**src/rtl/pipe_hazard_ctrl.sv**
```systemverilog
// pipe_hazard_ctrl: RAW-hazard stall, jump flush, end drain/halt sequencer with saturating perf counters
module pipe_hazard_ctrl #(
    parameter int REGI_BITS    = 4,
    parameter int VECT_BITS    = 2,
    parameter int DRAIN_CYCLES = 2,
    parameter int CNT_BITS     = 16
) (
    input  logic                 clk_i,
    input  logic                 rst_i,
    input  logic                 id_valid_i,
    input  logic [REGI_BITS-1:0] id_src1_int_i,
    input  logic [REGI_BITS-1:0] id_src2_int_i,
    input  logic                 id_use1_int_i,
    input  logic                 id_use2_int_i,
    input  logic [VECT_BITS-1:0] id_src1_vec_i,
    input  logic [VECT_BITS-1:0] id_src2_vec_i,
    input  logic                 id_use1_vec_i,
    input  logic                 id_use2_vec_i,
    input  logic                 ex_wr_int_i,
    input  logic [REGI_BITS-1:0] ex_dest_int_i,
    input  logic                 ex_wr_vec_i,
    input  logic [VECT_BITS-1:0] ex_dest_vec_i,
    input  logic                 mem_wr_int_i,
    input  logic [REGI_BITS-1:0] mem_dest_int_i,
    input  logic                 mem_wr_vec_i,
    input  logic [VECT_BITS-1:0] mem_dest_vec_i,
    input  logic                 jump_taken_i,
    input  logic                 end_i,
    output logic                 pc_we_o,
    output logic                 ifid_we_o,
    output logic                 ifid_flush_o,
    output logic                 idex_flush_o,
    output logic                 exmem_flush_o,
    output logic                 pc_sel_jump_o,
    output logic                 halted_o,
    output logic [1:0]           state_o,
    output logic [CNT_BITS-1:0]  stall_cnt_o,
    output logic [CNT_BITS-1:0]  jump_cnt_o
);
    localparam int DW = $clog2(DRAIN_CYCLES + 1);
    typedef enum logic [1:0] {S_INIT, S_RUN, S_DRAIN, S_HALTED} state_t;
    state_t              state_q, state_d;
    logic [DW-1:0]       drain_q, drain_d;
    logic [CNT_BITS-1:0] stall_q, stall_d, jump_q, jump_d;
    logic                haz_int, haz_vec, hazard;
    assign haz_int = (id_use1_int_i && ((ex_wr_int_i && id_src1_int_i == ex_dest_int_i) ||
                                        (mem_wr_int_i && id_src1_int_i == mem_dest_int_i))) ||
                     (id_use2_int_i && ((ex_wr_int_i && id_src2_int_i == ex_dest_int_i) ||
                                        (mem_wr_int_i && id_src2_int_i == mem_dest_int_i)));
    assign haz_vec = (id_use1_vec_i && ((ex_wr_vec_i && id_src1_vec_i == ex_dest_vec_i) ||
                                        (mem_wr_vec_i && id_src1_vec_i == mem_dest_vec_i))) ||
                     (id_use2_vec_i && ((ex_wr_vec_i && id_src2_vec_i == ex_dest_vec_i) ||
                                        (mem_wr_vec_i && id_src2_vec_i == mem_dest_vec_i)));
    assign hazard  = id_valid_i && (haz_int || haz_vec);
    always_ff @(posedge clk_i or negedge rst_i) begin
        if (!rst_i) begin
            state_q <= S_INIT;
            drain_q <= DW'(DRAIN_CYCLES);
            stall_q <= '0;
            jump_q  <= '0;
        end else begin
            state_q <= state_d;
            drain_q <= drain_d;
            stall_q <= stall_d;
            jump_q  <= jump_d;
        end
    end
    always_comb begin
        state_d       = state_q;
        drain_d       = DW'(DRAIN_CYCLES);
        stall_d       = stall_q;
        jump_d        = jump_q;
        pc_we_o       = 1'b0;
        ifid_we_o     = 1'b0;
        ifid_flush_o  = 1'b1;
        idex_flush_o  = 1'b1;
        exmem_flush_o = 1'b1;
        pc_sel_jump_o = 1'b0;
        halted_o      = 1'b0;
        case (state_q)
            S_INIT: state_d = S_RUN;
            S_RUN: begin
                if (end_i) begin
                    state_d = S_DRAIN;
                end else if (jump_taken_i) begin
                    pc_we_o       = 1'b1;
                    ifid_we_o     = 1'b1;
                    pc_sel_jump_o = 1'b1;
                    jump_d        = (&jump_q) ? jump_q : jump_q + CNT_BITS'(1);
                end else if (hazard) begin
                    ifid_flush_o  = 1'b0;
                    exmem_flush_o = 1'b0;
                    stall_d       = (&stall_q) ? stall_q : stall_q + CNT_BITS'(1);
                end else begin
                    pc_we_o       = 1'b1;
                    ifid_we_o     = 1'b1;
                    ifid_flush_o  = 1'b0;
                    idex_flush_o  = 1'b0;
                    exmem_flush_o = 1'b0;
                end
            end
            S_DRAIN: begin
                drain_d = drain_q - DW'(1);
                state_d = (drain_q <= DW'(1)) ? S_HALTED : S_DRAIN;
            end
            S_HALTED: halted_o = 1'b1;
        endcase
    end
    assign state_o     = state_q;
    assign stall_cnt_o = stall_q;
    assign jump_cnt_o  = jump_q;
endmodule

```
**config.mk**
```make
export PLATFORM = asap7
export DESIGN_NAME = pipe_hazard_ctrl
export DESIGN_NICKNAME = d
export VERILOG_FILES = /design/src/rtl/pipe_hazard_ctrl.sv
export SDC_FILE = /design/constraint.sdc
export NUM_CORES = 1
export LEC_CHECK = 0
export BUFFER_PORTS_ARGS = -buffer_cell BUFx4_ASAP7_75t_R
export CAP_MARGIN = 10
export CORE_MARGIN = 0.5
export CORE_UTILIZATION = 57
export CORNER = BC
export DETAILED_ROUTE_END_ITERATION = 12
export PLACE_DENSITY = 0.87
export SYNTH_ARGS = -nofsm -noshare
export SYNTH_HDL_FRONTEND = slang
export SYNTH_SLANG_ARGS = --single-unit
```
**constraint.sdc**
```tcl
# times in ps, capacitances in fF
create_clock -name clk_i -period 600 [get_ports clk_i]
set_input_delay 120 -clock clk_i [delete_from_list [all_inputs] [get_ports clk_i]]
set_output_delay 120 -clock clk_i [all_outputs]
set_load 5 [all_outputs]
```
==> flow_summary.yaml, run 1 <==
cells_and_area:
  nets: 371
  syn2layout_area_growth_pct: 35.0
  final_layout_size_suffix_gt1_frac: 0.412
  stdcell_area_sq_um: 43.7
  n_fill_cell: 262
  diodes: 0
routing:
  vias: 2303
  maxUsedRoutingLayer: "M5"
  vias_per_cell: 5.92
  m3_length_um: 288
  wl_m2_um: 182
  routed_wl_um: 565
  drc: 0
  wl_m4_um: 55
  dr.pass1.iters: 2
  drt-initial-drc-count: 29
  wire_per_inst_um: 1.45
  postRouteAntennaNets: 0
floorplan:
  die_h_um: 8.54
  core_area_sq_um: 54.3
  boundaryPins: 78
  start_util: 0.596
  num_rows: 27
  die_width_um: 8.54
  dieArea_sq_um: 72.9
yosys:
  yosysWarnings: 1
  synthFlopType: "DFFASRHQNx1"
  yosysSeqAreaShare: 0.421
  synth-seq-cells: 36
  postSynthCellCount: 220
  async_flop_share: 1.00
  synth.distinct_cells: 27
  synthTopCellsByCount: "42 x INVx1, 36 x DFFASRHQNx1, 35 x XNOR2x2"
  yosys.area.top_type: "DFFASRHQNx1"
  synth_area_leaders: "DFFASRHQNx1 42%, XNOR2x2 17%, XNOR2x1 6.5%"
  synth_most_common_cell: "INVx1"
  synth_top_area_frac: 0.421
  avgSynthCellArea_sq_um: 0.147
  netlist_area_sq_um: 32.4
sta:
  tns_ps: 0
  finalHoldViolCount: 0
  slew_violations: 0
  max_freq_mhz: 2430
  setup_violations: 0
  grt_setup_unrepaired: "no"
  skew_ps: 3.56
  period_share: 0.686
  timing.final.ws_setup_ps: 189
  slew_headroom: 0.768
  worst_slew_pin_slew_ps: 74.3
  final.min_clock_period_ps: 411
pwr:
  ir_drop_uv: 1170
  p_sw_frac: 0.306
  power.switching_uw: 55.7
  share_comb_of_total_power: 0.269
  power_density_nw_per_um2: 4160
  p_seq_frac: 0.421
  internal_power_uw: 126
  clock_power_share: 0.310
  leakage_uw: 0.0297
  power_uw: 182
placed_design:
  io_buffer_count: 77
  dp_slack_ps: 190
  dp_hpwl_um: 455
  routabilityCongestion: 0.528
  place_area_sq_um: 43.0
worst_setup_path:
  worstPathArrival_ps: 291
  end_kind: "output port"
  worstPathMaxFanout: 2
  crit_path_start_kind: "input pin"
  critPathKind: "input pin to output port"
  cp.required_ps: 480
clocking:
  cts_root_buf: "BUFx2"
  cts.path.max_buffers: 2
  cts_max_level: 2
  cts_buffers: 5
  cts_tree: "built"
  cts_setup_buffers: 0
  hold_buffers: 0
  cts_sinks: 36
  cts_resized: 0
  clkTransAtPathRegs_ps: 25
  clock_latency_ps: 39
grt:
  grt_max_degree: 37
  track_usage: 0.107
  grt_pass1_vias: 2307
  grt_pass1_wl_um: 962
  gr-total-overflow: 0
run_status:
  outcome: "complete, no violations"
worst_hold_path:
  min_path_type: "flip-flop to flip-flop"
run:
  cap_violations: 0
power groups by stage:
stage / combinational, uW / sequential (uW) / clock, uW
6_report: 48.9 / 76.7 / 56.5
5_1_grt: 50.9 / 77.0 / 59.3
4_1_cts: 49.0 / 76.7 / 57.0
3_5_place_dp: 48.9 / 78.8 / 0
3_3_place_gp: 48.5 / 78.9 / 0
2_1_floorplan: 30.4 / 78.4 / 0
per-stage QoR:
stage,std cells,util,hold slack (ps)
2_1_floorplan,255,-,38.0
3_3_place_gp,381,0.791,39.3
3_5_place_dp,381,0.791,39.9
4_1_cts,389,0.805,40.2
5_1_grt,389,0.805,41.0
6_report,389,0.805,40.1
placed cells by master (no fill, tap or decap), types with 7 or more instances in the layout:
master       Yosys  final
BUFx4            0     77
INVx1           42     42
DFFASRHQNx1     36     36
TIEHIx1          1     36
XNOR2x2         35     35
AND3x1          13     13
XNOR2x1         12     12
AND4x1          11     11
NOR2x1          10     10
OR3x1            9      9
OR4x1            7      7
AND2x2           7      7
path summary, 6_finish.rpt:
kind,slack [ps],endpoint,cells past startpoint,startpoint
worst max register to register,330,jump_cnt_o[14],7,jump_cnt_o[1]
worst max-delay path,189,ifid_we_o,9,id_src2_vec_i[1]
worst min-delay path,40,jump_cnt_o[15],1,jump_cnt_o[14]
min in group asynchronous,87,jump_cnt_o[3],1,rst_i
worst min register to register,40,jump_cnt_o[15],1,jump_cnt_o[14]
max in group asynchronous,474,drain_q[1],1,rst_i
layer usage:
metal / GRT usage / vias up
M1: - / 882
M2: 0.220 / 1208
M3: 0.218 / 166
M4: 0.0391 / 47
M5: 0.0477 / 0
M6: 0 / 0
M7: 0 / -
sequential cells by signal (all words and copies together), names as in the netlist:
signal / cells
state_o: 2
jump_cnt_o: 16
drain_q: 2
stall_cnt_o: 16
logic make-up after synthesis:
family                    after synthesis  share of synthesized area
DFF                                    36                      0.421
other                                   1                    0.00135
AOI/OAI and AO/OA                      19                     0.0698
xor gates and xnor gates               47                      0.238
and+or+nand+nor                        70                      0.201
buffers and inverters                  47                     0.0684
critical path, cell delays in order:
cell and delay (ps):
BUFx4 16, XNOR2x2 24, AND2x2 14, AO32x1 20, AO22x1 23, OR3x1 25, NAND2x1 9, OA21x2 17
BUFx4 21
area by class of cell:
| cell class | count | area (sq um) | area share |
|---|---|---|---|
| Clock inverter | 1 | 0.0729 | 0.00167 |
| Inverter | 42 | 1.84 | 0.0420 |
| Tap cell | 54 | 1.57 | 0.0360 |
| Clock buffer | 7 | 0.671 | 0.0153 |
| Sequential cell | 36 | 13.6 | 0.312 |
| Timing Repair Buffer | 77 | 7.86 | 0.180 |
| Tie cell | 36 | 1.57 | 0.0360 |
| Multi-Input combinational cell | 136 | 16.5 | 0.377 |
Note: power is estimated with default switching activity, not from simulation.
==> run 2, diff against run 1 <==
CORE_UTILIZATION = 53   (was 57)
PLACE_DENSITY = 0.82   (was 0.87)
clock period = 380 ps   (was 600 ps; I/O delays follow)
==> run 2 against run 1 <==
Effect of this change: flip-flop and latch count is the same; highest routed layer unchanged; clock skew is 0.85 ps higher; sequential share of layout area fell by 0.18 points; first-iteration DRC count down 31%; power grew 67%; combinational power increased by 58%; global-route usage shrank 1.3 points; core utilization shrank 5.7 points.
==> flow_summary.yaml, run 2 (synthesis gave the netlist of run 1 again) <==
run_status:
  outcome: "complete, no violations"
sta:
  skew_ps: 4.41
  worst_slew_pin_slew_ps: 73.2
  slew_headroom: 0.771
  setup_violations: 0
  max_freq_mhz: 3090
  finalHoldViolCount: 0
  tns_ps: 0
  slew_violations: 0
  period_share: 0.851
  final.min_clock_period_ps: 324
  timing.hold.ws_ps: 39.9
  grt_setup_unrepaired: "no"
worst_hold_path:
  min_path_type: "flip-flop to flip-flop"
clocking:
  cts.path.max_buffers: 2
  cts_sinks: 36
  hold_buffers: 0
  cts_max_level: 2
  cts_tree: "built"
  cts_buffers: 5
  cts_setup_buffers: 0
  cts_resized: 0
  clkTransAtPathRegs_ps: 26
  cts_root_buf: "BUFx2"
  clock_latency_ps: 39
placed_design:
  dp_cells: 383
  io_buffer_count: 77
  routabilityCongestion: 0.536
  dp_hpwl_um: 459
cells_and_area:
  final_layout_size_suffix_gt1_frac: 0.412
  layout_common_cells: "77 x BUFx4, 42 x INVx1, 36 x DFFASRHQNx1, 36 x TIEHIx1, 35 x XNOR2x2"
  nets: 371
  final_common_cell: "BUFx4"
  utilization: 0.748
  n_fill_cell: 316
  syn2layout_area_growth_pct: 35.7
  diodes: 0
  fin_cells: 391
routing:
  routed_wl_um: 553
  postRouteAntennaNets: 0
  wire_per_inst_um: 1.41
  drt-initial-drc-count: 20
  m3_length_um: 272
  wl_m4_um: 54
  wl_m2_um: 193
  dr.pass1.iters: 4
  vias: 2251
  drc: 0
  vias_per_cell: 5.76
worst_setup_path:
  crit_buf_inv: 2
  cpPeakStageDelay_ps: 26
  crit_top_cell: "BUFx4"
  cpMaxStageDelayCell: "OR3x1"
  cp.required_ps: 304
  worstPathMaxFanout: 2
  critPathKind: "input pin to output port"
  worstPathArrival_ps: 248
  crit_path_cell_trace: "BUFx4, XNOR2x2, AND2x2, AO32x1, AO22x1, OR3x1, NAND2x1, OA21x2, BUFx4"
  crit_family: "compound AO/OA/AOI/OAI gates"
  end_kind: "output port"
  crit_path_start_kind: "input pin"
floorplan:
  boundaryPins: 78
  die_width_um: 8.82
  dieArea_sq_um: 77.8
  die_h_um: 8.82
  core_area_sq_um: 58.8
  num_rows: 28
  start_util: 0.551
pwr:
  power_density_nw_per_um2: 6930
  ir_drop_uv: 2590
  power_uw: 305
  leakage_uw: 0.0300
grt:
  track_usage: 0.0938
  grt_max_degree: 37
  grt_pass1_vias: 2279
  gr-total-overflow: 0
  grt_pass1_wl_um: 943
run:
  cap_violations: 0
==> run 2: changes by cell type in the layout (fill, tap and decap cells not counted) <==
cell	before	now
INVx5	0	1
INVx3	1	0
BUFx12	1	2
BUFx2	6	5
==> run 2: path summary, 6_finish.rpt <==
check	from	end	slack [ps]	cells past startpoint
worst max-delay path	mem_dest_vec_i[0]	ifid_we_o	56	9
worst min-delay path	jump_cnt_o[14]	jump_cnt_o[15]	40	1
worst max register to register	jump_cnt_o[1]	jump_cnt_o[8]	111	7
worst min register to register	jump_cnt_o[14]	jump_cnt_o[15]	40	1
max in group asynchronous	rst_i	drain_q[1]	297	1
min in group asynchronous	rst_i	stall_cnt_o[14]	44	1
==> run 2: routing by layer <==
metal | vias up | track usage | part of all wire
M1 | 883 | - | -
M2 | 1191 | 0.199 | 0.35
M3 | 137 | 0.183 | 0.49
M4 | 40 | 0.0379 | 0.098
M5 | 0 | 0.0418 | 0.058
M6 | 0 | 0 | 0
M7 | - | 0 | 0
==> run 2: cell type report <==
type                            count  area (sq um)  area share
Clock buffer                        7         0.831      0.0189
Clock inverter                      1         0.102     0.00232
Inverter                           42          1.84      0.0418
Multi-Input combinational cell    136          16.5       0.375
Sequential cell                    36          13.6       0.310
Tap cell                           56          1.63      0.0371
Tie cell                           36          1.57      0.0358
Timing Repair Buffer               77          7.86       0.179
==> run 2: stage by stage <==
stage	area (sq um)	setup slack (ps)
detailed placement	43.0	57.8
floorplan	33.9	72.7
global placement	43.0	58.6
CTS	44.0	56.7
global route	44.0	52.2
finish	44.0	56.5
==> run 2: where the power goes <==
part	internal (uW)	switching [uW]
clock	55.6	50.9
combinational	44.2	32.9
sequential	115	5.87
==> run 3, diff against run 2 <==
CORE_ASPECT_RATIO = 0.6   (was default)
==> run 3 against run 2 <==
Effect of this change: final cell count is 3.3% lower; hold slack worse by 1.2 ps; power is 7.2% lower; register-to-register slack worse by 4 ps; largest power group unchanged; wire length is 2.7% higher; clock power is 21% lower; clock skew is 0.90 ps lower; critical endpoint unchanged.
==> flow_summary.yaml, run 3 (synthesis gave the netlist of run 1 again) <==
run_status:
  outcome: "complete, no violations"
clocking:
  cts_root_buf: "BUFx2"
  cts_tree: "built"
  cts_sinks: 36
  clock_latency_ps: 38
  hold_buffers: 0
  cts_setup_buffers: 0
  cts_buffers: 5
  cts_max_level: 2
  cts_resized: 0
  clkTransAtPathRegs_ps: 22
  cts.path.max_buffers: 2
worst_setup_path:
  critPathKind: "input pin to output port"
  crit_buf_inv: 2
  r2r_start: "jump_cnt_o[1]"
  worstPathMaxFanout: 2
  end_kind: "output port"
  crit_path_cell_trace: "BUFx4, XNOR2x2, AND2x2, AO32x1, AO22x1, OR3x1, NAND2x1, OA21x2, BUFx4"
  startpoint: "id_src2_vec_i[1]"
  regToRegSetupSlack_ps: 107
  crit_path_start_kind: "input pin"
  r2r.worst_path.cells: 7
  cp.required_ps: 304
  crit_top_cell: "BUFx4"
  cpMaxStageDelayCell: "OR3x1"
  worstPathArrival_ps: 247
  crit_family: "compound AO/OA/AOI/OAI gates"
  critical_path_depth: 9
  cpPeakStageDelay_ps: 25
sta:
  tns_ps: 0
  final.min_clock_period_ps: 323
  timing.hold.ws_ps: 38.8
  slew_violations: 0
  slew_headroom: 0.752
  max_freq_mhz: 3100
  grt_setup_unrepaired: "no"
  finalHoldViolCount: 0
  setup_violations: 0
  worst_slew_pin_slew_ps: 79.3
  period_share: 0.850
  skew_ps: 3.51
floorplan:
  core_area_sq_um: 59.7
  die_h_um: 7.06
  boundaryPins: 78
  num_rows: 22
  start_util: 0.543
  die_width_um: 11.1
  dieArea_sq_um: 78.3
placed_design:
  dp_cells: 371
  place_area_sq_um: 42.7
  io_buffer_count: 77
  routabilityCongestion: 0.544
  dp_hpwl_um: 462
cells_and_area:
  nets: 371
  final_common_cell: "BUFx4"
  layout_common_cells: "77 x BUFx4, 42 x INVx1, 36 x DFFASRHQNx1, 36 x TIEHIx1, 35 x XNOR2x2"
  utilization: 0.727
  final_layout_size_suffix_gt1_frac: 0.410
  diodes: 0
  stdcell_area_sq_um: 43.4
  fin_cells: 378
  syn2layout_area_growth_pct: 33.8
grt:
  grt_max_degree: 37
  track_usage: 0.0957
  grt_pass1_vias: 2298
  grt_pass1_wl_um: 961
  gr-total-overflow: 0
worst_hold_path:
  holdPathStages: 1
  min_path_type: "flip-flop to flip-flop"
  hold_start: "jump_cnt_o[14]"
routing:
  drt-initial-drc-count: 36
  vias: 2361
  dr.pass1.iters: 2
  wire_per_inst_um: 1.50
  postRouteAntennaNets: 0
  routed_wl_um: 568
  vias_per_cell: 6.25
  drc: 0
pwr:
  leakage_uw: 0.0297
  power_density_nw_per_um2: 6520
  ir_drop_uv: 3450
run:
  cap_violations: 0
[run 3: where the power goes]
part	total [uW]	internal, uW	switching, uW
Sequential	121	115	5.92
Combinational	77.6	44.2	33.4
Clock	84.0	38.8	45.2
[run 3: routing by layer]
metal | vias up | GRT usage | wire length (um) | part of all wire
M7 | - | 0 | 0 | 0
M6 | 0 | 0 | 0 | 0
M5 | 0 | 0.0412 | 34 | 0.060
M4 | 58 | 0.0386 | 65 | 0.11
M3 | 185 | 0.161 | 243 | 0.43
M2 | 1236 | 0.236 | 225 | 0.40
M1 | 882 | - | - | -
[run 3: through the flow]
step	setup slack, ps	total power (uW)
global placement	59.2	201
CTS	57.3	283
global route	53.9	291
detailed placement	57.5	202
floorplan	72.7	172
finish	56.9	283
[run 3: worst paths after layout]
check	endpoint
max in group asynchronous	drain_q[1]
setup / recovery	ifid_we_o
min in group asynchronous	stall_cnt_o[3]
setup reg to reg	jump_cnt_o[8]
hold reg to reg	jump_cnt_o[15]
hold / removal	jump_cnt_o[15]
[run 3: final cells by class]
type	instances	area, sq um
Multi-Input combinational cell	136	16.5
Fill cell	316	16.3
Sequential cell	36	13.6
Timing Repair Buffer	77	7.86
Inverter	42	1.84
Tie cell	36	1.57
Tap cell	44	1.28
Clock buffer	7	0.671
